Note: the PDK is modified. The flow below ran on ASAP7 with modified .lib files, in which the cells' delays, pin capacitances and power were randomly rescaled. The results are therefore not those of the original ASAP7. The other PDK files (.lef, .gds, wire RC) are unchanged.

==> config.mk <==
export PLATFORM = asap7
export DESIGN_NAME = countdown_timer
export DESIGN_NICKNAME = d
export VERILOG_FILES = /design/src/rtl/countdown_timer.sv
export SDC_FILE = /design/constraint.sdc
export NUM_CORES = 1
export LEC_CHECK = 0
export BUFFER_PORTS_ARGS = -buffer_cell BUFx2_ASAP7_75t_R
export CELL_PAD_IN_SITES_DETAIL_PLACEMENT = 1
export CELL_PAD_IN_SITES_GLOBAL_PLACEMENT = 2
export CORE_MARGIN = 0.75
export CORE_UTILIZATION = 24
export CORNER = TC
export DETAILED_ROUTE_END_ITERATION = 8
export PLACE_DENSITY_LB_ADDON = 0.08
export SYNTH_ARGS = -nofsm -noshare
export SYNTH_HDL_FRONTEND = slang
export SYNTH_SLANG_ARGS = --single-unit
export TC_NLDM_LIB_FILES = /design/modified/asap7sc7p5t_AO_RVT_TT_nldm_211120.lib /design/modified/asap7sc7p5t_INVBUF_RVT_TT_nldm_220122.lib /design/modified/asap7sc7p5t_OA_RVT_TT_nldm_211120.lib /design/modified/asap7sc7p5t_SIMPLE_RVT_TT_nldm_211120.lib /design/modified/asap7sc7p5t_SEQ_RVT_TT_nldm_220123.lib
==> constraint.sdc <==
# times in ps, capacitances in fF
create_clock -name clk -period 6470 [get_ports clk]
set_input_delay 1294 -clock clk [delete_from_list [all_inputs] [get_ports clk]]
set_output_delay 1294 -clock clk [all_outputs]
set_load 5 [all_outputs]
==> src/rtl/countdown_timer.sv <==
// Countdown timer: MM:SS preset via keys, centisecond countdown, blinking alarm at zero.
// Keys are active-low raw inputs, conditioned internally into one-cycle press events.

// Per-key conditioning: 2-flop sync, debounce, falling-edge press pulse.
module cdt_key_cond #(
  parameter int DEBOUNCE = 250000,
  parameter int DW       = 18
) (
  input  logic clk_i,
  input  logic rst_i,
  input  logic sync_vld_i,
  input  logic key_n_i,
  output logic press_o
);
  logic          s1_q, s2_q, lvl_q, lvl_d1_q, armed_q, press_q;
  logic [DW-1:0] cnt_q;

  // Sync, debounce and edge-detect. A press is only reported once the key has been
  // seen released since reset, so a key held through reset stays silent.
  always_ff @(posedge clk_i) begin
    if (rst_i) begin
      s1_q     <= 1'b1;
      s2_q     <= 1'b1;
      lvl_q    <= 1'b1;
      lvl_d1_q <= 1'b1;
      armed_q  <= 1'b0;
      press_q  <= 1'b0;
      cnt_q    <= '0;
    end else begin
      s1_q     <= key_n_i;
      s2_q     <= s1_q;
      lvl_d1_q <= lvl_q;
      press_q  <= armed_q & lvl_d1_q & ~lvl_q;
      if (sync_vld_i) begin
        if (s2_q) armed_q <= 1'b1;
        if (s2_q != lvl_q) begin
          if (cnt_q == DW'(DEBOUNCE - 1)) begin
            lvl_q <= s2_q;
            cnt_q <= '0;
          end else begin
            cnt_q <= cnt_q + DW'(1);
          end
        end else begin
          cnt_q <= '0;
        end
      end
    end
  end

  assign press_o = press_q;
endmodule

module countdown_timer #(
  parameter int TICK_DIV = 500000,
  parameter int DEBOUNCE = 250000,
  parameter int MAX_TIME = 359999
) (
  input  logic        clk,
  input  logic        rst,
  input  logic        key2,
  input  logic        key1,
  input  logic        key0,
  output logic [18:0] time_remaining,
  output logic        running,
  output logic        alarm,
  output logic [9:0]  led
);
  localparam int PW = (TICK_DIV > 1) ? $clog2(TICK_DIV) : 1;
  localparam int DW = (DEBOUNCE > 1) ? $clog2(DEBOUNCE) : 1;

  typedef enum logic [1:0] {S_SET, S_RUN, S_PAUSE, S_ALARM} state_t;

  state_t        state_q, state_d;
  logic [18:0]   time_q, time_d, preset_q, preset_d;
  logic [PW-1:0] presc_q, presc_d, presc_adv;
  logic [6:0]    blink_q, blink_d;
  logic          running_q, alarm_q;
  logic [9:0]    led_q, led_d;
  logic [1:0]    sv_q;
  logic [2:0]    key_raw, ev;
  logic          tick;
  logic [18:0]   secs_q, sec, sum, secs_d;
  logic [3:0]    dig;

  assign key_raw = {key2, key1, key0};

  // Marks when the sync chains hold real samples after reset.
  always_ff @(posedge clk) begin
    if (rst) sv_q <= 2'b00;
    else     sv_q <= {sv_q[0], 1'b1};
  end

  for (genvar k = 0; k < 3; k++) begin : g_key
    cdt_key_cond #(.DEBOUNCE(DEBOUNCE), .DW(DW)) u_key (
      .clk_i     (clk),
      .rst_i     (rst),
      .sync_vld_i(sv_q[1]),
      .key_n_i   (key_raw[k]),
      .press_o   (ev[k])
    );
  end

  // Next-state: mode transitions, time arithmetic, prescaler and blink phase.
  always_comb begin
    state_d   = state_q;
    time_d    = time_q;
    preset_d  = preset_q;
    presc_d   = presc_q;
    blink_d   = blink_q;
    tick      = (presc_q == PW'(TICK_DIV - 1));
    presc_adv = tick ? '0 : presc_q + PW'(1);
    secs_q    = time_q / 19'd100;
    sec       = secs_q % 19'd60;
    sum       = time_q + 19'd6000;
    if (sum > 19'(MAX_TIME)) sum = sum - 19'(MAX_TIME + 1);
    case (state_q)
      S_SET: begin
        if (ev[2]) begin
          if (time_q != 19'd0) begin
            preset_d = time_q;
            state_d  = S_RUN;
            presc_d  = '0;
          end
        end else if (ev[1]) begin
          time_d = sum;
        end else if (ev[0]) begin
          time_d = time_q - sec * 19'd100
                 + ((sec == 19'd59) ? 19'd0 : sec + 19'd1) * 19'd100;
        end
      end
      S_RUN: begin
        presc_d = presc_adv;
        if (tick && time_q != 19'd0) time_d = time_q - 19'd1;
        if (tick && time_q == 19'd1) begin
          state_d = S_ALARM;
          blink_d = '0;
        end else if (ev[2]) begin
          state_d = S_PAUSE;
        end
      end
      S_PAUSE: begin
        if (ev[2]) begin
          state_d = S_RUN;
        end else if (ev[1]) begin
          state_d = S_SET;
          time_d  = preset_q;
          presc_d = '0;
        end
      end
      default: begin
        presc_d = presc_adv;
        time_d  = 19'd0;
        if (tick) blink_d = (blink_q == 7'd99) ? 7'd0 : blink_q + 7'd1;
        if (|ev) begin
          state_d = S_SET;
          time_d  = preset_q;
          presc_d = '0;
          blink_d = '0;
        end
      end
    endcase
    secs_d = time_d / 19'd100;
    dig    = 4'(secs_d % 19'd10);
    case (state_d)
      S_RUN, S_PAUSE: led_d = 10'd1 << (4'd9 - dig);
      S_ALARM:        led_d = (blink_d < 7'd50) ? 10'h3FF : 10'h000;
      default:        led_d = 10'h000;
    endcase
  end

  // State and registered outputs all update on the same edge.
  always_ff @(posedge clk) begin
    if (rst) begin
      state_q   <= S_SET;
      time_q    <= '0;
      preset_q  <= '0;
      presc_q   <= '0;
      blink_q   <= '0;
      running_q <= 1'b0;
      alarm_q   <= 1'b0;
      led_q     <= '0;
    end else begin
      state_q   <= state_d;
      time_q    <= time_d;
      preset_q  <= preset_d;
      presc_q   <= presc_d;
      blink_q   <= blink_d;
      running_q <= (state_d == S_RUN);
      alarm_q   <= (state_d == S_ALARM);
      led_q     <= led_d;
    end
  end

  assign time_remaining = time_q;
  assign running        = running_q;
  assign alarm          = alarm_q;
  assign led            = led_q;
endmodule

==> asap7_excerpts/config.mk <==
# Some lines of asap7/config.mk
# The design's config.mk overrides what is set with ?=.
export DONT_USE_CELLS          = *x1p*_ASAP7* *xp*_ASAP7*
export DONT_USE_CELLS          += SDF* ICG*
export IO_PLACER_H             ?= M4
export IO_PLACER_V             ?= M5
export MIN_ROUTING_LAYER       ?= M2
export MIN_CLK_ROUTING_LAYER   ?= M4
export MAX_ROUTING_LAYER       ?= M7
==> asap7_excerpts/tech.lef <==
# Some lines of asap7/lef/asap7_tech_1x_201209.lef
LAYER M1
  TYPE ROUTING ;
  DIRECTION VERTICAL ;
  PITCH 0.036 ;
  WIDTH 0.018 ;
END M1
LAYER M2
  TYPE ROUTING ;
  DIRECTION HORIZONTAL ;
  WIDTH 0.018 ;
  PITCH 0.045 0.036 ;
END M2
LAYER M3
  TYPE ROUTING ;
  DIRECTION VERTICAL ;
  PITCH 0.036 ;
  WIDTH 0.018 ;
END M3
LAYER M4
  TYPE ROUTING ;
  DIRECTION HORIZONTAL ;
  PITCH 0.048 ;
  WIDTH 0.024 ;
END M4
LAYER M5
  TYPE ROUTING ;
  DIRECTION VERTICAL ;
  PITCH 0.048 ;
  WIDTH 0.024 ;
END M5
LAYER M6
  TYPE ROUTING ;
  DIRECTION HORIZONTAL ;
  PITCH 0.064 ;
  WIDTH 0.032 ;
END M6
LAYER M7
  TYPE ROUTING ;
  DIRECTION VERTICAL ;
  PITCH 0.064 ;
  WIDTH 0.032 ;
  TYPE ROUTING ;
  DIRECTION VERTICAL ;
END M7
# Some lines of asap7/lef/asap7sc7p5t_28_R_1x_220121a.lef
SITE asap7sc7p5t
  CLASS CORE ;
  SIZE 0.054 BY 0.270 ;
END asap7sc7p5t
==> asap7_excerpts/setRC.tcl <==
# Some lines of asap7/setRC.tcl
# kohm/um and fF/um, for estimates until the routed wires are extracted.
set_layer_rc -layer M2 -resistance 4.62311E-02 -capacitance 1.84542E-01
set_layer_rc -layer M3 -resistance 3.63251E-02 -capacitance 1.53955E-01
set_layer_rc -layer M4 -resistance 2.03083E-02 -capacitance 1.89434E-01
set_layer_rc -layer M5 -resistance 1.93005E-02 -capacitance 1.71593E-01
set_layer_rc -layer M6 -resistance 1.18619E-02 -capacitance 1.76146E-01
set_layer_rc -layer M7 -resistance 1.25311E-02 -capacitance 1.47030E-01
set_wire_rc -signal -resistance 3.23151E-02 -capacitance 1.73323E-01
set_wire_rc -clock -resistance 5.13971E-02 -capacitance 1.44549E-01
==> asap7_excerpts/modified/cells.lib <==
/* modified .lib (not the original values) */
/* Excerpt of the modified library that the flow read. It holds, for a selection of cell families,
   the type with the most instances after synthesis (run 1). It also covers part of the worst setup
   path after synthesis (run 1). Delay tables are given for some arcs of that path, cut to the rows
   and columns near its slews and loads. Where several tables fit an arc's edges, the slowest sets
   its delay; tables that set no delay on this path are left out. The other tables are samples, cut
   to their first index points. Units and nominal conditions, the same in each file, are given once.
   Other cells, attributes and tables are omitted. */
/* /design/modified/asap7sc7p5t_AO_RVT_TT_nldm_211120.lib (modified) */
library (asap7sc7p5t_AO_RVT_TT_nldm_211120) {
  delay_model : table_lookup;
  capacitive_load_unit (1,ff);
  leakage_power_unit : "1pW";
  time_unit : "1ps";
  voltage_unit : "1V";
  nom_voltage : 0.7;
  lu_table_template (delay_template_7x7_x1) {
    variable_1 : input_net_transition;
    variable_2 : total_output_net_capacitance;
  }
  cell (AO21x1_ASAP7_75t_R) {
    area : 0.08748;
    leakage_power () {
      value : 146.813;
    }
    pin (Y) {
      direction : output;
      function : "(A1 * A2) + (B)";
      max_capacitance : 46.08;
    }
    pin (A1) {
      direction : input;
      capacitance : 0.66723;
    }
    pin (A2) {
      direction : input;
      capacitance : 0.684024;
    }
    pin (B) {
      direction : input;
      capacitance : 0.684884;
    }
  }
  cell (AO31x2_ASAP7_75t_R) {
    area : 0.23328;
    pin (Y) {
      direction : output;
      function : "(A1 * A2 * A3) + (B)";
      max_capacitance : 92.16;
      timing () {
        related_pin : "A2";
        timing_sense : positive_unate;
        timing_type : combinational;
        cell_fall (delay_template_7x7_x1) {
          index_1 ("20, 40");
          index_2 ("1.44, 2.88, 5.76");
          values ( \
            "34.2015, 38.701, 46.4661", \
            "40.4086, 45.057, 52.9836" \
          );
        }
      }
    }
    pin (A1) {
      direction : input;
      capacitance : 1.32907;
    }
    pin (A2) {
      direction : input;
      capacitance : 1.23713;
    }
    pin (A3) {
      direction : input;
      capacitance : 1.22478;
    }
    pin (B) {
      direction : input;
      capacitance : 1.09413;
    }
  }
}
/* /design/modified/asap7sc7p5t_INVBUF_RVT_TT_nldm_220122.lib (modified) */
library (asap7sc7p5t_INVBUF_RVT_TT_nldm_211120) {
  lu_table_template (delay_template_7x7_x1) {
    variable_1 : input_net_transition;
    variable_2 : total_output_net_capacitance;
  }
  cell (BUFx2_ASAP7_75t_R) {
    area : 0.0729;
    leakage_power () {
      value : 110.505;
    }
    pin (Y) {
      direction : output;
      function : "A";
      max_capacitance : 92.16;
    }
    pin (A) {
      direction : input;
      capacitance : 0.45948;
    }
  }
  cell (BUFx3_ASAP7_75t_R) {
    area : 0.08748;
    pin (Y) {
      direction : output;
      function : "A";
      max_capacitance : 92.16;
      timing () {
        related_pin : "A";
        timing_sense : positive_unate;
        timing_type : combinational;
        cell_fall (delay_template_7x7_x1) {
          index_1 ("5, 10, 20");
          index_2 ("1.44, 2.88, 5.76");
          values ( \
            "28.7863, 32.6394, 39.1419", \
            "31.7159, 35.5799, 42.0798", \
            "38.0989, 41.929, 48.3929" \
          );
        }
      }
    }
    pin (A) {
      direction : input;
      capacitance : 0.541447;
    }
  }
  cell (INVx1_ASAP7_75t_R) {
    area : 0.04374;
    leakage_power () {
      value : 29.1605;
    }
    pin (Y) {
      direction : output;
      function : "!A";
      max_capacitance : 46.08;
      timing () {
        related_pin : "A";
        timing_sense : negative_unate;
        timing_type : combinational;
        cell_fall (delay_template_7x7_x1) {
          index_1 ("40, 80");
          index_2 ("5.76, 11.52, 23.04");
          values ( \
            "43.8113, 67.0687, 113.412", \
            "58.9281, 85.0452, 131.447" \
          );
        }
      }
    }
    pin (A) {
      direction : input;
      capacitance : 0.576533;
    }
  }
}
/* /design/modified/asap7sc7p5t_OA_RVT_TT_nldm_211120.lib (modified) */
library (asap7sc7p5t_OA_RVT_TT_nldm_211120) {
  lu_table_template (delay_template_7x7_x1) {
    variable_1 : input_net_transition;
    variable_2 : total_output_net_capacitance;
  }
  cell (OA211x2_ASAP7_75t_R) {
    area : 0.11664;
    pin (Y) {
      direction : output;
      function : "(A1 * B * C) + (A2 * B * C)";
      max_capacitance : 92.16;
      timing () {
        related_pin : "C";
        timing_sense : positive_unate;
        timing_type : combinational;
        when : "(A1 * A2 * B)";
        cell_fall (delay_template_7x7_x1) {
          index_1 ("5, 10, 20, 40");
          index_2 ("1.44, 2.88");
          values ( \
            "44.0369, 48.8622", \
            "45.991, 50.8444", \
            "50.1038, 54.9519", \
            "59.2311, 64.0721" \
          );
        }
      }
    }
    pin (A1) {
      direction : input;
      capacitance : 0.473449;
    }
    pin (A2) {
      direction : input;
      capacitance : 0.501401;
    }
    pin (B) {
      direction : input;
      capacitance : 0.381998;
    }
    pin (C) {
      direction : input;
      capacitance : 0.39232;
    }
  }
  cell (OA21x2_ASAP7_75t_R) {
    area : 0.10206;
    leakage_power () {
      value : 124.475;
    }
    pin (Y) {
      direction : output;
      function : "(A1 * B) + (A2 * B)";
      max_capacitance : 92.16;
    }
    pin (A1) {
      direction : input;
      capacitance : 0.538043;
    }
    pin (A2) {
      direction : input;
      capacitance : 0.567344;
    }
    pin (B) {
      direction : input;
      capacitance : 0.555474;
    }
  }
}
/* /design/modified/asap7sc7p5t_SIMPLE_RVT_TT_nldm_211120.lib (modified) */
library (asap7sc7p5t_SIMPLE_RVT_TT_nldm_211120) {
  lu_table_template (delay_template_7x7_x1) {
    variable_1 : input_net_transition;
    variable_2 : total_output_net_capacitance;
  }
  power_lut_template (power_template_7x7_x1) {
    variable_1 : input_transition_time;
    variable_2 : total_output_net_capacitance;
  }
  cell (AND2x2_ASAP7_75t_R) {
    area : 0.08748;
    leakage_power () {
      value : 155.777;
    }
    pin (Y) {
      direction : output;
      function : "(A * B)";
      max_capacitance : 92.16;
      timing () {
        related_pin : "A";
        timing_sense : positive_unate;
        timing_type : combinational;
        cell_fall (delay_template_7x7_x1) {
          index_1 ("20, 40, 80, 160");
          index_2 ("1.44, 2.88, 5.76, 11.52");
          values ( \
            "37.8752, 42.5119, 50.3747, 64.8955", \
            "47.7697, 52.5399, 60.48, 75.0301", \
            "62.5943, 67.7165, 76.0468, 90.7863", \
            "83.4765, 89.1458, 97.9854, 112.921" \
          );
        }
      }
      internal_power () {
        related_pin : "B";
        rise_power (power_template_7x7_x1) {
          index_1 ("5, 10, 20");
          index_2 ("1.44, 2.88");
          values ( \
            "0.211867, 0.221459", \
            "0.207775, 0.217262", \
            "0.200404, 0.205909" \
          );
        }
      }
    }
    pin (A) {
      direction : input;
      capacitance : 0.613824;
    }
    pin (B) {
      direction : input;
      capacitance : 0.668429;
    }
  }
  cell (FAx1_ASAP7_75t_R) {
    area : 0.20412;
    leakage_power () {
      value : 123.07;
    }
    pin (CON) {
      direction : output;
      function : "(!A * !B) + (!A * !CI) + (!B * !CI)";
      max_capacitance : 46.08;
      timing () {
        related_pin : "A";
        timing_sense : negative_unate;
        timing_type : combinational;
        cell_rise (delay_template_7x7_x1) {
          index_1 ("5, 10, 20");
          index_2 ("0.72, 1.44, 2.88");
          values ( \
            "32.0583, 41.4625, 60.1681", \
            "34.7287, 44.2226, 62.9053", \
            "39.5069, 48.989, 67.746" \
          );
        }
      }
    }
    pin (SN) {
      direction : output;
      function : "(A * B * !CI) + (A * !B * CI) + (!A * B * CI) + (!A * !B * !CI)";
      max_capacitance : 46.08;
    }
    pin (A) {
      direction : input;
      capacitance : 2.2837;
    }
    pin (B) {
      direction : input;
      capacitance : 2.49589;
    }
    pin (CI) {
      direction : input;
      capacitance : 1.86807;
    }
  }
  cell (NAND2x1_ASAP7_75t_R) {
    area : 0.08748;
    leakage_power () {
      value : 55.6537;
    }
    pin (Y) {
      direction : output;
      function : "(!A) + (!B)";
      max_capacitance : 46.08;
      timing () {
        related_pin : "A";
        timing_sense : negative_unate;
        timing_type : combinational;
        cell_rise (delay_template_7x7_x1) {
          index_1 ("5, 10");
          index_2 ("0.72, 1.44, 2.88");
          values ( \
            "15.4619, 19.8785, 28.493", \
            "18.0178, 22.5795, 31.1651" \
          );
        }
      }
      internal_power () {
        related_pin : "B";
        rise_power (power_template_7x7_x1) {
          index_1 ("5, 10, 20");
          index_2 ("0.72, 1.44, 2.88");
          values ( \
            "0.143482, 0.14919, 0.153813", \
            "0.137838, 0.142309, 0.147482", \
            "0.132254, 0.135656, 0.14081" \
          );
        }
      }
    }
    pin (A) {
      direction : input;
      capacitance : 0.891165;
    }
    pin (B) {
      direction : input;
      capacitance : 0.891298;
    }
  }
  cell (NOR2x1_ASAP7_75t_R) {
    area : 0.08748;
    leakage_power () {
      value : 55.8027;
    }
    pin (Y) {
      direction : output;
      function : "(!A * !B)";
      max_capacitance : 46.08;
    }
    pin (A) {
      direction : input;
      capacitance : 1.09148;
    }
    pin (B) {
      direction : input;
      capacitance : 1.10873;
    }
  }
  cell (NOR3x2_ASAP7_75t_R) {
    area : 0.2916;
    pin (Y) {
      direction : output;
      function : "(!A * !B * !C)";
      max_capacitance : 92.16;
      timing () {
        related_pin : "A";
        timing_sense : negative_unate;
        timing_type : combinational;
        cell_fall (delay_template_7x7_x1) {
          index_1 ("40, 80, 160");
          index_2 ("2.88, 5.76");
          values ( \
            "24.5818, 32.1146", \
            "32.5728, 42.4816", \
            "43.8366, 57.5063" \
          );
        }
      }
    }
    pin (A) {
      direction : input;
      capacitance : 2.90251;
    }
    pin (B) {
      direction : input;
      capacitance : 2.83851;
    }
    pin (C) {
      direction : input;
      capacitance : 2.61849;
    }
  }
  cell (OR3x1_ASAP7_75t_R) {
    area : 0.08748;
    leakage_power () {
      value : 110.641;
    }
    pin (Y) {
      direction : output;
      function : "(A) + (B) + (C)";
      max_capacitance : 46.08;
      timing () {
        related_pin : "B";
        timing_sense : positive_unate;
        timing_type : combinational;
        cell_fall (delay_template_7x7_x1) {
          index_1 ("10, 20, 40");
          index_2 ("0.72, 1.44, 2.88, 5.76");
          values ( \
            "48.8557, 54.9871, 65.1407, 82.7416", \
            "52.952, 59.086, 69.2338, 86.8374", \
            "60.6133, 66.822, 77.0531, 94.714" \
          );
        }
      }
    }
    pin (A) {
      direction : input;
      capacitance : 0.709811;
    }
    pin (B) {
      direction : input;
      capacitance : 0.663674;
    }
    pin (C) {
      direction : input;
      capacitance : 0.664018;
    }
  }
  cell (XNOR2x2_ASAP7_75t_R) {
    area : 0.16038;
    leakage_power () {
      value : 224.71;
    }
    pin (Y) {
      direction : output;
      function : "(A * B) + (!A * !B)";
      max_capacitance : 92.16;
      timing () {
        related_pin : "B";
        timing_sense : negative_unate;
        timing_type : combinational;
        when : "!A";
        cell_fall (delay_template_7x7_x1) {
          index_1 ("10, 20");
          index_2 ("5.76, 11.52");
          values ( \
            "65.9631, 80.979", \
            "69.8197, 84.8372" \
          );
        }
      }
    }
    pin (A) {
      direction : input;
      capacitance : 1.23527;
    }
    pin (B) {
      direction : input;
      capacitance : 1.19424;
    }
  }
}
/* /design/modified/asap7sc7p5t_SEQ_RVT_TT_nldm_220123.lib (modified) */
library (asap7sc7p5t_SEQ_RVT_TT_nldm_220123) {
  lu_table_template (delay_template_7x7) {
    variable_1 : input_net_transition;
    variable_2 : total_output_net_capacitance;
  }
  power_lut_template (passive_power_template_7x1) {
    variable_1 : input_transition_time;
  }
  cell (DFFHQNx1_ASAP7_75t_R) {
    area : 0.2916;
    leakage_power () {
      value : 167.708;
    }
    pin (QN) {
      direction : output;
      function : "IQN";
      max_capacitance : 46.08;
      timing () {
        related_pin : "CLK";
        timing_sense : non_unate;
        timing_type : rising_edge;
        cell_rise (delay_template_7x7) {
          index_1 ("5, 10");
          index_2 ("1.44, 2.88, 5.76");
          values ( \
            "53.8288, 62.0827, 75.9226", \
            "55.6293, 63.8849, 77.7229" \
          );
        }
      }
    }
    pin (CLK) {
      direction : input;
      capacitance : 0.441504;
      internal_power () {
        when : "(!D * !QN)";
        fall_power (passive_power_template_7x1) {
          index_1 ("5, 10");
          values ( \
            "0.751726, 0.747231" \
          );
        }
      }
    }
    pin (D) {
      direction : input;
      capacitance : 0.519704;
    }
    ff (IQN,IQNN) {
      clocked_on : "CLK";
      next_state : "!D";
    }
  }
}
(results with the modified .lib)
* Word-level counts from Yosys, hierarchy flattened
Cells that the tools add are included.
Operators by class: $add $sub $neg 12, multiply operators 2, div/mod/pow operators 4, $lt $le $gt $ge 2, eq/ne operators 19, shift operators 1, muxes and demuxes 39, bitwise operators 9, reductions and logical operators 15
Operator list (number):
- $mux 19 | 15
- $pmux 19 s3 | 2
- $mux 18 | 6
- $add 18x1->18 const B | 3
- $eq 18x18->1 const B | 3
- $add 19x1->19 const B | 2
- $div 19x7->19 const B | 2
- $mul 19x5->17 const B | 2
- $mux 7 | 4
- $pmux 10 s2 | 1
- $add 19x13->19 const B | 1
- $add 19x19->19 | 1
- $eq 19x1->1 const B | 1
- $eq 19x19->1 const B | 1
- $eq 19x6->1 const B | 1
- $gt 19x19->1 const B | 1
- $mod 19x4->19 const B | 1
- $mod 19x6->19 const B | 1
- $reduce_bool 19->1 | 1
- $sub 19x1->19 const B | 1
- $sub 19x19->19 | 1
- $sub 19x19->19 const B | 1
- $mux 2 | 7
- $pmux 7 s2 | 1
- 22 further kinds | 43
Word-level totals: register bits 152, input port bits 5, word-level logic and storage cells 134

* Longest topological paths before layout
Gate-level depths: netlist (run 1).
depth after elaboration 15, depth in mapped cells 92, depth with buffers taken out 78

* Modules after synthesis
A second synthesis (run 1) with hierarchy kept.
Second synthesis, totals: cell total of the unflattened synthesis 2199, area, all modules 259.728 um2
By module, submodules not included:
- countdown_timer | times used 1, cells each 1830, area an instance 209.340 um2
- cdt_key_cond | times used 3, cells each 123, area an instance 16.796 um2

* Least setup slack after synthesis (run 1)
OpenSTA, ideal clock, no wires.
path type reg2reg, from register time_q[16], in the netlist time_remaining[16], to register led_q[0], in the netlist led[0], setup time 22.5 ps, data arrival time 4953.0 ps, required time 6447.5 ps, path slack 1494.5 ps, cell stages (with the launch flop) 86, clock period less this slack 4975.5 ps, path through DFFHQNx1 -> BUFx3 -> INVx1 -> AND2x2 -> AO221x1 -> AO21x1 -> OA211x2 -> BUFx3 -> AOI21x1 -> AO211x2 -> XNOR2x2 -> OA21x2 -> BUFx3 -> XNOR2x2 -> AOI211x1 -> OR3x1 -> BUFx3 -> OA33x2 -> (+50 left out) -> XNOR2x2 -> BUFx6f -> AOI22x1 -> AO211x2 -> AO32x1 -> BUFx6f -> OR3x1 -> AND2x2 -> AND3x1 -> OR4x1 -> OR5x1 -> AO31x2 -> OA211x2 -> AOI21x1 -> NOR3x2 -> AOI21x1 -> AND3x1 -> AO32x2
Between the ends: word-level cells in the longest chain between the ends 15, elaborated cells between the ends (all ways) 42, those cells by class 7 x add/sub; 2 x mul; 4 x div; 2 x order compare; 5 x eq/ne; 1 x shift; 17 x mux; 4 x reduce/logical
RTL lines:
- start, declared | RTL line 74 | logic [18:0] time_q, time_d, preset_q, preset_d;
- start signal, assigned | RTL line 184 | time_q <= time_d;
- $div 19x7->19 | RTL line 112 | secs_q = time_q / 19'd100;
- $mod 19x6->19 | RTL line 113 | sec = secs_q % 19'd60;
- $add 19x1->19 or $eq 19x6->1 (tied branches) | RTL line 128 | + ((sec == 19'd59) ? 19'd0 : sec + 19'd1) * 19'd100;
- $mux 19 | RTL line 128
- $mul 19x5->17 | RTL line 128
- $add 19x19->19 | RTL line 128
- $mux 19 | RTL line 126 | end else if (ev[0]) begin
- $mux 19 | RTL line 124 | end else if (ev[1]) begin
- $mux 19 | RTL line 118 | if (ev[2]) begin
- $pmux 19 s3 | RTL line 116 | case (state_q)
- $div 19x7->19 | RTL line 162 | secs_d = time_d / 19'd100;
- $mod 19x4->19 | RTL line 163 | dig = 4'(secs_d % 19'd10);
- $sub 4x4->4 | RTL line 165 | S_RUN, S_PAUSE: led_d = 10'd1 << (4'd9 - dig);
- $shl 1x4->10 | RTL line 165
- $pmux 10 s2 (*) | RTL line 164 | case (state_d)
- end signal, assigned | RTL line 190 | led_q <= led_d;
- end, declared | RTL line 78 | logic [9:0] led_q, led_d;
Mark *: on every way between the ends. The rest lies on a longest branch, timed or not. A chain may end at the register's enable or synchronous reset.

* Worst setup path after layout (run 1)
from register time_q[14], in the netlist time_remaining[14], to register led_q[8], in the netlist led[8]
Same word-level chain as after synthesis.

* Cells and area after synthesis (run 1), for the excerpt's cell types
Cells by type:
- NAND2x1 | number 213, area of all instances 18.633 um2
- AND2x2 | number 168, area of all instances 14.697 um2
- AO21x1 | number 160, area of all instances 13.997 um2
- DFFHQNx1 | number 152, area of all instances 44.323 um2
- INVx1 | number 142, area of all instances 6.211 um2
- OR3x1 | number 124, area of all instances 10.848 um2
- OA21x2 | number 98, area of all instances 10.002 um2
- XNOR2x2 | number 86, area of all instances 13.793 um2
- BUFx2 | number 82, area of all instances 5.978 um2
- OA211x2 | number 74, area of all instances 8.631 um2
- NOR2x1 | number 68, area of all instances 5.949 um2
- AO31x2 | number 19, area of all instances 4.432 um2
- BUFx3 | number 17, area of all instances 1.487 um2
- FAx1 | number 16, area of all instances 3.266 um2
- NOR3x2 | number 1, area of all instances 0.292 um2
- types not in the excerpt (36) | number 721, area of all instances 89.463 um2
- all cells | number 2141, area of all instances 252.001 um2

* Cell delays on the worst setup path before layout (run 1)
OpenSTA, ideal clock, no wires.
Start of the path: path type reg2reg, clock arrival at the launching flip-flop 0.0 ps
Arc by arc:
- DFFHQNx1 | pins CLK -> QN, transitions rise -> rise, input transition 0.0 ps, fanout 4, load capacitance 3.01 fF, cell delay 60.9 ps, output arrival 60.9 ps
- BUFx3 | pins A -> Y, transitions rise -> rise, input transition 39.7 ps, fanout 10, load capacitance 7.41 fF, cell delay 59.7 ps, output arrival 120.6 ps
- INVx1 | pins A -> Y, transitions rise -> fall, input transition 45.5 ps, fanout 9, load capacitance 11.00 fF, cell delay 67.4 ps, output arrival 188.0 ps
- AND2x2 | pins A -> Y, transitions fall -> fall, input transition 97.8 ps, fanout 3, load capacitance 1.87 fF, cell delay 68.8 ps, output arrival 256.8 ps
- AO221x1 | pins A2 -> Y, transitions fall -> fall, input transition 21.7 ps, fanout 2, load capacitance 1.25 fF, cell delay 53.2 ps, output arrival 310.0 ps
- AO21x1 | pins A1 -> Y, transitions fall -> fall, input transition 25.3 ps, fanout 2, load capacitance 1.05 fF, cell delay 40.4 ps, output arrival 350.4 ps
- OA211x2 | pins C -> Y, transitions fall -> fall, input transition 19.0 ps, fanout 1, load capacitance 0.54 fF, cell delay 46.6 ps, output arrival 397.1 ps
- BUFx3 | pins A -> Y, transitions fall -> fall, input transition 15.5 ps, fanout 5, load capacitance 4.99 fF, cell delay 43.8 ps, output arrival 440.9 ps
- AOI21x1 | pins B -> Y, transitions fall -> rise, input transition 27.5 ps, fanout 5, load capacitance 4.20 fF, cell delay 46.1 ps, output arrival 487.0 ps
- AO211x2 | pins A1 -> Y, transitions rise -> rise, input transition 68.1 ps, fanout 1, load capacitance 1.19 fF, cell delay 65.5 ps, output arrival 552.6 ps
- XNOR2x2 | pins B -> Y, transitions rise -> fall, input transition 19.7 ps, fanout 9, load capacitance 7.89 fF, cell delay 75.3 ps, output arrival 627.8 ps
- OA21x2 | pins A2 -> Y, transitions fall -> fall, input transition 48.4 ps, fanout 1, load capacitance 0.54 fF, cell delay 40.3 ps, output arrival 668.2 ps
- (+63 left out)
- OR3x1 | pins B -> Y, transitions fall -> fall, input transition 22.6 ps, fanout 3, load capacitance 2.00 fF, cell delay 64.1 ps, output arrival 4294.0 ps
- AND2x2 | pins A -> Y, transitions fall -> fall, input transition 36.0 ps, fanout 10, load capacitance 7.60 fF, cell delay 63.1 ps, output arrival 4357.1 ps
- AND3x1 | pins A -> Y, transitions fall -> fall, input transition 45.1 ps, fanout 1, load capacitance 0.68 fF, cell delay 36.0 ps, output arrival 4393.2 ps
- OR4x1 | pins D -> Y, transitions fall -> fall, input transition 13.5 ps, fanout 6, load capacitance 3.86 fF, cell delay 90.2 ps, output arrival 4483.4 ps
- OR5x1 | pins D -> Y, transitions fall -> fall, input transition 59.8 ps, fanout 1, load capacitance 1.23 fF, cell delay 98.1 ps, output arrival 4581.5 ps
- AO31x2 | pins A2 -> Y, transitions fall -> fall, input transition 35.1 ps, fanout 6, load capacitance 4.48 fF, cell delay 47.9 ps, output arrival 4629.4 ps
- OA211x2 | pins C -> Y, transitions fall -> fall, input transition 28.7 ps, fanout 3, load capacitance 2.71 fF, cell delay 58.3 ps, output arrival 4687.7 ps
- AOI21x1 | pins A2 -> Y, transitions fall -> rise, input transition 23.8 ps, fanout 6, load capacitance 7.80 fF, cell delay 63.5 ps, output arrival 4751.2 ps
- NOR3x2 | pins A -> Y, transitions rise -> fall, input transition 114.3 ps, fanout 3, load capacitance 3.97 fF, cell delay 41.8 ps, output arrival 4792.9 ps
- AOI21x1 | pins B -> Y, transitions fall -> rise, input transition 44.3 ps, fanout 5, load capacitance 3.62 fF, cell delay 50.5 ps, output arrival 4843.5 ps
- AND3x1 | pins B -> Y, transitions rise -> rise, input transition 70.6 ps, fanout 3, load capacitance 1.81 fF, cell delay 60.1 ps, output arrival 4903.5 ps
- AO32x2 | pins A1 -> Y, transitions rise -> rise, input transition 34.5 ps, fanout 1, load capacitance 0.52 fF, cell delay 49.5 ps, output arrival 4953.0 ps
At the end point: data arrival time 4953.0 ps, required time 6447.5 ps, path slack 1494.5 ps

(results with the modified .lib)
==> results.cfg, run 1 <==
[flow_run]
cap_violations = 0

[pwr]
power_leakage_nw = 249
p_per_area_nw_per_um2 = 424
ir_drop_v = 0.000201

[worst_setup_path]
slowest_stage = FAx1
slowest_delay_ps = 174
crit_fanout = 18
required_ps = 6591
setup.worst_path.class = reg2reg
ff2ff_path_depth = 77
crit_path_end_kind = flop
cp-start-kind = flop
r2r_start = time_remaining[14]
r2r_end = led[8]
arrival_ps = 5498
rrSetupSlack_ps = 1093
crit_path_frequent_cell = AND2x2

[synthesis]
syn-mean-instance-area_um2 = 0.118
ys_types = 51
synth_common_cells = NAND2x1, AND2x2, AO21x1, DFFHQNx1
yosysMostFrequentCell = NAND2x1
synthArstFlopShare_pct = 0
synth_top_area_share_pct = 17.6
synthFlopType = DFFHQNx1
seq_area_frac_synth_pct = 17.6
synth_area_leaders = DFFHQNx1, NAND2x1, AND2x2
yosysTopAreaCell = DFFHQNx1
netlist_area_um2 = 252
yosysWarnings = 1
netlist_instances = 2141
ys_ff_latch = 152
syn_nets = 2162

[drt]
dr.pass1.iters = 4
wl_per_cell_um = 2.96
wl_mm = 7.13
viasPerCell = 8.03
drc = 0
dr_wl_m3_mm = 3.55
route.m4.wl_um = 217
ant_nets = 0
drt-initial-drc-count = 317
vias = 19376
wl_m2_mm = 3.30

[clock_tree]
cts_setup_buffers = 0
cts_max_level = 4
postCtsHoldBufs = 0
cts_made_buffers = 17
cts_root_buffer = BUFx8
cts_sinks = 152
clockBufferDepth = 2
cts_tree = done
clk_latency_ps = 154
clkTransAtPathRegs_ps = 28
cts-resized-gates = 0

[sta]
hold_violations = 0
min_period_ps = 5377
slew_headroom_pct = 11.0
rsz0062_at_grt = false
setup_viol = 0
tns_ps = 0
fin_crit_sh_pct = 83.1
fmax_ghz = 0.186
worst_slack_ps = 1093
drv_slew = 0
finalClockSkew_ps = 23.2
fin_hold_ws_ps = 42.1
worstMarginPinSlew_ps = 285

[placement]
numPortBuffers = 35
place_ws_ps = 1112
dp_cells = 2381
place_hpwl_mm = 5.56
place_congestion = 0.544

[die]
placementRows = 119
start_util_pct = 24.2
dieArea_um2 = 1150
fp.dieW_um = 33.9
coreArea_um2 = 1040
io_pins = 36
die_height_um = 33.9

[global_routing]
gr-usage-all-layers_pct = 7.41
grt_max_degree = 40
grt_pass1_wl_mm = 10.7
grt_pass1_vias = 18268
grt_overflow = 0

[finish]
area_growth_pct = 4.85
nNetsFinal = 2123
fin_cells = 2413
n_fill_cell = 5343
diodes = 0
multi_input_area_um2 = 193
drive_gt1_share_pct = 34.1
seqCellArea_um2 = 44.3

[worst_hold_path]
worstHoldStart = g_key[1].u_key.s1_q
hold_class = reg2reg
holdPathStages = 1
whs_endpoint = g_key[1].u_key.s2_q

[run_status]
status = finished, final reports clean
-- layer usage --
metal,share of wire [%],vias to the layer above,GRT usage [%]
M7,0,-,0
M6,0,0,0
M5,0.86,0,0.937
M4,3.0,45,1.25
M3,50,394,15.3
M2,46,11291,18.2
M1,-,7646,-
-- how the worst max path moves through the flow --
stage	start	endpoint	slack, ps	cells after the start
finish	time_remaining[14]	led[8]	1093	77
global route	time_remaining[14]	led[8]	867	77
CTS	time_remaining[14]	led[8]	1087	77
detailed placement	time_remaining[14]	led[8]	1112	77
global placement	time_remaining[14]	led[8]	1157	77
floorplan	time_remaining[16]	led[0]	1494	85
-- area by class of cell --
type,instances,share of cell area [%]
Timing Repair Buffer,51,1.50
Inverter,143,2.38
Multi-Input combinational cell,1737,72.9
Clock inverter,14,1.15
Clock buffer,18,2.05
Tap cell,298,3.29
Sequential cell,152,16.8
-- worst max-delay path, delay by kind of cell (launching register included) --
kind / cells / cell delay, ps
buf+inv: 2 / 135
fa+ha+maj: 4 / 331
simple gates: 35 / 2340
compound gates: 29 / 1807
flops: 1 / 135
xor+xnor: 7 / 551
-- logic make-up after synthesis --
kind of cell             share of synthesized area, %
AO/OA/AOI/OAI                                    32.2
XOR/XNOR                                         7.91
adder cells (fa/ha/maj)                          1.97
buffers and inverters                            6.02
flip-flops                                       17.6
AND/OR/NAND/NOR                                  34.3
-- where the power goes --
group | switching [mW] | total (mW) | internal, mW
logic | 0.0258 | 0.0447 | 0.0187
registers | 0.000222 | 0.0367 | 0.0365
clock network | 0.0146 | 0.0305 | 0.0158
-- flip-flops by register name, summed over array words and instances (netlist names), 3 cells and up --
signal                count
g_key.u_key.armed_q       3
led                      10
presc_q                  19
preset_q                 19
g_key.u_key.lvl_q         3
g_key.u_key.lvl_d1_q      3
g_key.u_key.s2_q          3
blink_q                   7
g_key.u_key.cnt_q        54
g_key.u_key.s1_q          3
g_key.u_key.press_o       3
time_remaining           19
-- per-stage QoR --
| step | util (%) | power, mW | instance area (um2) |
|---|---|---|---|
| 2_1_floorplan | - | 0.0783 | 252 |
| 3_3_place_gp | 24.6 | 0.0832 | 256 |
| 3_5_place_dp | 24.6 | 0.0830 | 256 |
| 4_1_cts | 25.4 | 0.113 | 264 |
| 5_1_grt | 25.4 | 0.116 | 264 |
| 6_report | 25.4 | 0.112 | 264 |
-- layout by cell type, fill, tap and decap left out, types with 26 or more instances in the layout --
cell type  count
AND2x2       168
AND3x1       142
AND4x1        33
AO21x1       160
AO32x1        28
AOI21x1       57
BUFx2         35
DFFHQNx1     152
INVx1        141
NAND2x1      213
NAND3x1       26
NOR2x1        68
OA211x2       74
OA21x2        98
OAI21x1       58
OR2x2         64
OR3x1        124
OR4x1         38
XNOR2x2       86
XOR2x2        35
(Power assumes the default switching activity.)
==> inputs of run 2 (changes only) <==
==> constraint.sdc (replaced) <==
# times in ps, capacitances in fF
create_clock -name clk -period 5600 [get_ports clk]
set_input_delay 1120 -clock clk [delete_from_list [all_inputs] [get_ports clk]]
set_output_delay 1120 -clock clk [all_outputs]
set_load 5 [all_outputs]
(results with the modified .lib)
==> run 2 against run 1 <==
  * Die area unchanged
  * Sequential power increased by 16%
  * Sequential cell count unchanged
  * Wire length increased by 0.55%
==> results.cfg, run 2 (synthesis results as in run 1) <==
[run_status]
status = finished, final reports clean

[pwr]
internal-power_mw = 0.0817
ir_drop_v = 0.000202
seqPwrFrac_pct = 33.1
p_per_area_nw_per_um2 = 486
p_sw_mw = 0.0460
p_comb_share_pct = 40.6
fin_total_pwr_mw = 0.128
pwr-share-clk_pct = 26.3
p_sw_share_pct = 36.0
power_leakage_nw = 248

[die]
dieArea_um2 = 1150
placementRows = 119
fp.dieW_um = 33.9
die_height_um = 33.9
coreArea_um2 = 1040
io_pins = 36
start_util_pct = 24.2

[finish]
drive_gt1_share_pct = 34.1
diodes = 0
final_cell_mix = NAND2x1, AND2x2, AO21x1
nNetsFinal = 2123
area_growth_pct = 4.47
largest_reg_flops = 54
finish.instance_area_um2 = 263
regMostFlops = g_key.u_key.cnt_q
final_common_cell = NAND2x1

[worst_setup_path]
required_ps = 5722
crit_path_end_kind = flop
r2r_end = led[0]
setup.worst_path.start = time_remaining[18]
crit_fanout = 20
slowest_delay_ps = 168
cp-start-kind = flop
rrSetupSlack_ps = 217
crit_path_frequent_cell = AND2x2
ff2ff_path_depth = 77
slowest_stage = FAx1
setup.worst_path.class = reg2reg
arrival_ps = 5505
r2r_start = time_remaining[18]
cp-endpoint = led[0]

[clock_tree]
cts_setup_buffers = 0
cts-resized-gates = 0
cts_sinks = 152
cts_max_level = 4
cts_root_buffer = BUFx8
cts_tree = done
clkTransAtPathRegs_ps = 27
cts_made_buffers = 17
clockBufferDepth = 2
postCtsHoldBufs = 0
clk_latency_ps = 152

[sta]
finalClockSkew_ps = 19.8
hold_violations = 0
setup_viol = 0
fin_crit_sh_pct = 96.1
drv_slew = 0
worstMarginPinSlew_ps = 282
slew_headroom_pct = 11.8
tns_ps = 0
rsz0062_at_grt = false
fmax_ghz = 0.186
min_period_ps = 5383

[drt]
dr.pass1.iters = 6
drt-initial-drc-count = 380
wl_per_cell_um = 2.97
viasPerCell = 8.15
ant_nets = 0
wl_mm = 7.17
vias = 19668
drc = 0

[global_routing]
grt_max_degree = 39
grt_pass1_wl_mm = 10.7
grt_pass1_vias = 18418
gr-usage-all-layers_pct = 7.44
grt_overflow = 0

[placement]
numPortBuffers = 35
place_hpwl_mm = 5.58
place_congestion = 0.547
placed_area_um2 = 256

[flow_run]
cap_violations = 0

[worst_hold_path]
hold_class = reg2reg
==> run 2: changes by cell type in the layout (fill, tap and decap cells not counted) <==
| cell | previous run | this run |
|---|---|---|
| CKINVDCx9p33 | 1 | 0 |
| INVx4 | 0 | 1 |
| BUFx2 | 35 | 36 |
| INVx3 | 2 | 3 |
| INVx2 | 1 | 2 |
| CKINVDCx5p33 | 4 | 2 |
| INVx6 | 2 | 4 |
| INVx8 | 4 | 1 |
==> run 2: per-layer routing <==
layer	share of wire (%)	GRT usage (%)	up-vias	routed length, um
M1	-	-	7649	-
M3	50	15.2	466	3570
M4	3.3	1.23	63	240
M5	0.99	0.979	4	71
M2	46	18.4	11486	3290
M7	0	0	-	0
M6	0.014	0	0	1
==> run 2: critical path, delay by kind of cell, from the launching register on <==
family / cells / cell delay (ps)
adder cells (fa/ha/maj): 4 / 325
flip-flops: 1 / 148
AND/OR/NAND/NOR: 36 / 2443
XOR/XNOR: 6 / 484
buffers and inverters: 2 / 101
AO/OA/AOI/OAI: 29 / 1817
==> run 2: worst min-delay path by stage <==
stage | from | endpoint | slack (ps) | cells after the start
final | g_key[1].u_key.s1_q | g_key[1].u_key.s2_q | 43 | 1
after global routing | g_key[1].u_key.s1_q | g_key[1].u_key.s2_q | 46 | 1
after CTS | g_key[1].u_key.s1_q | g_key[1].u_key.s2_q | 44 | 1
after detailed placement | g_key[2].u_key.s1_q | g_key[2].u_key.s2_q | 53 | 1
after global placement | g_key[0].u_key.s1_q | g_key[0].u_key.s2_q | 52 | 1
after floorplan | g_key[0].u_key.s1_q | g_key[0].u_key.s2_q | 52 | 1
==> run 2: stage by stage <==
stage	utilization [%]	setup WS [ps]	hold slack, ps	cells
CTS	25.3	217	44.4	2413
global placement	24.6	293	52.3	2381
floorplan	-	624	51.9	2141
detailed placement	24.6	241	52.7	2381
global route	25.3	21.1	45.9	2413
finish	25.3	217	43.2	2413
==> run 2: power by group through the flow <==
| stage | clock, mW | combinational [mW] | sequential (mW) |
|---|---|---|---|
| CTS | 0.0349 | 0.0523 | 0.0424 |
| global route | 0.0360 | 0.0545 | 0.0424 |
| floorplan | 0 | 0.0462 | 0.0442 |
| global placement | 0 | 0.0521 | 0.0442 |
| finish | 0.0337 | 0.0519 | 0.0424 |
| detailed placement | 0 | 0.0520 | 0.0442 |
==> run 2: layout make-up <==
cell class / count / area (um2)
Inverter: 143 / 6.30
Multi-Input combinational cell: 1737 / 193
Clock inverter: 13 / 2.00
Tap cell: 298 / 8.69
Fill cell: 5426 / 776
Clock buffer: 19 / 5.50
Timing Repair Buffer: 51 / 3.95
Sequential cell: 152 / 44.3
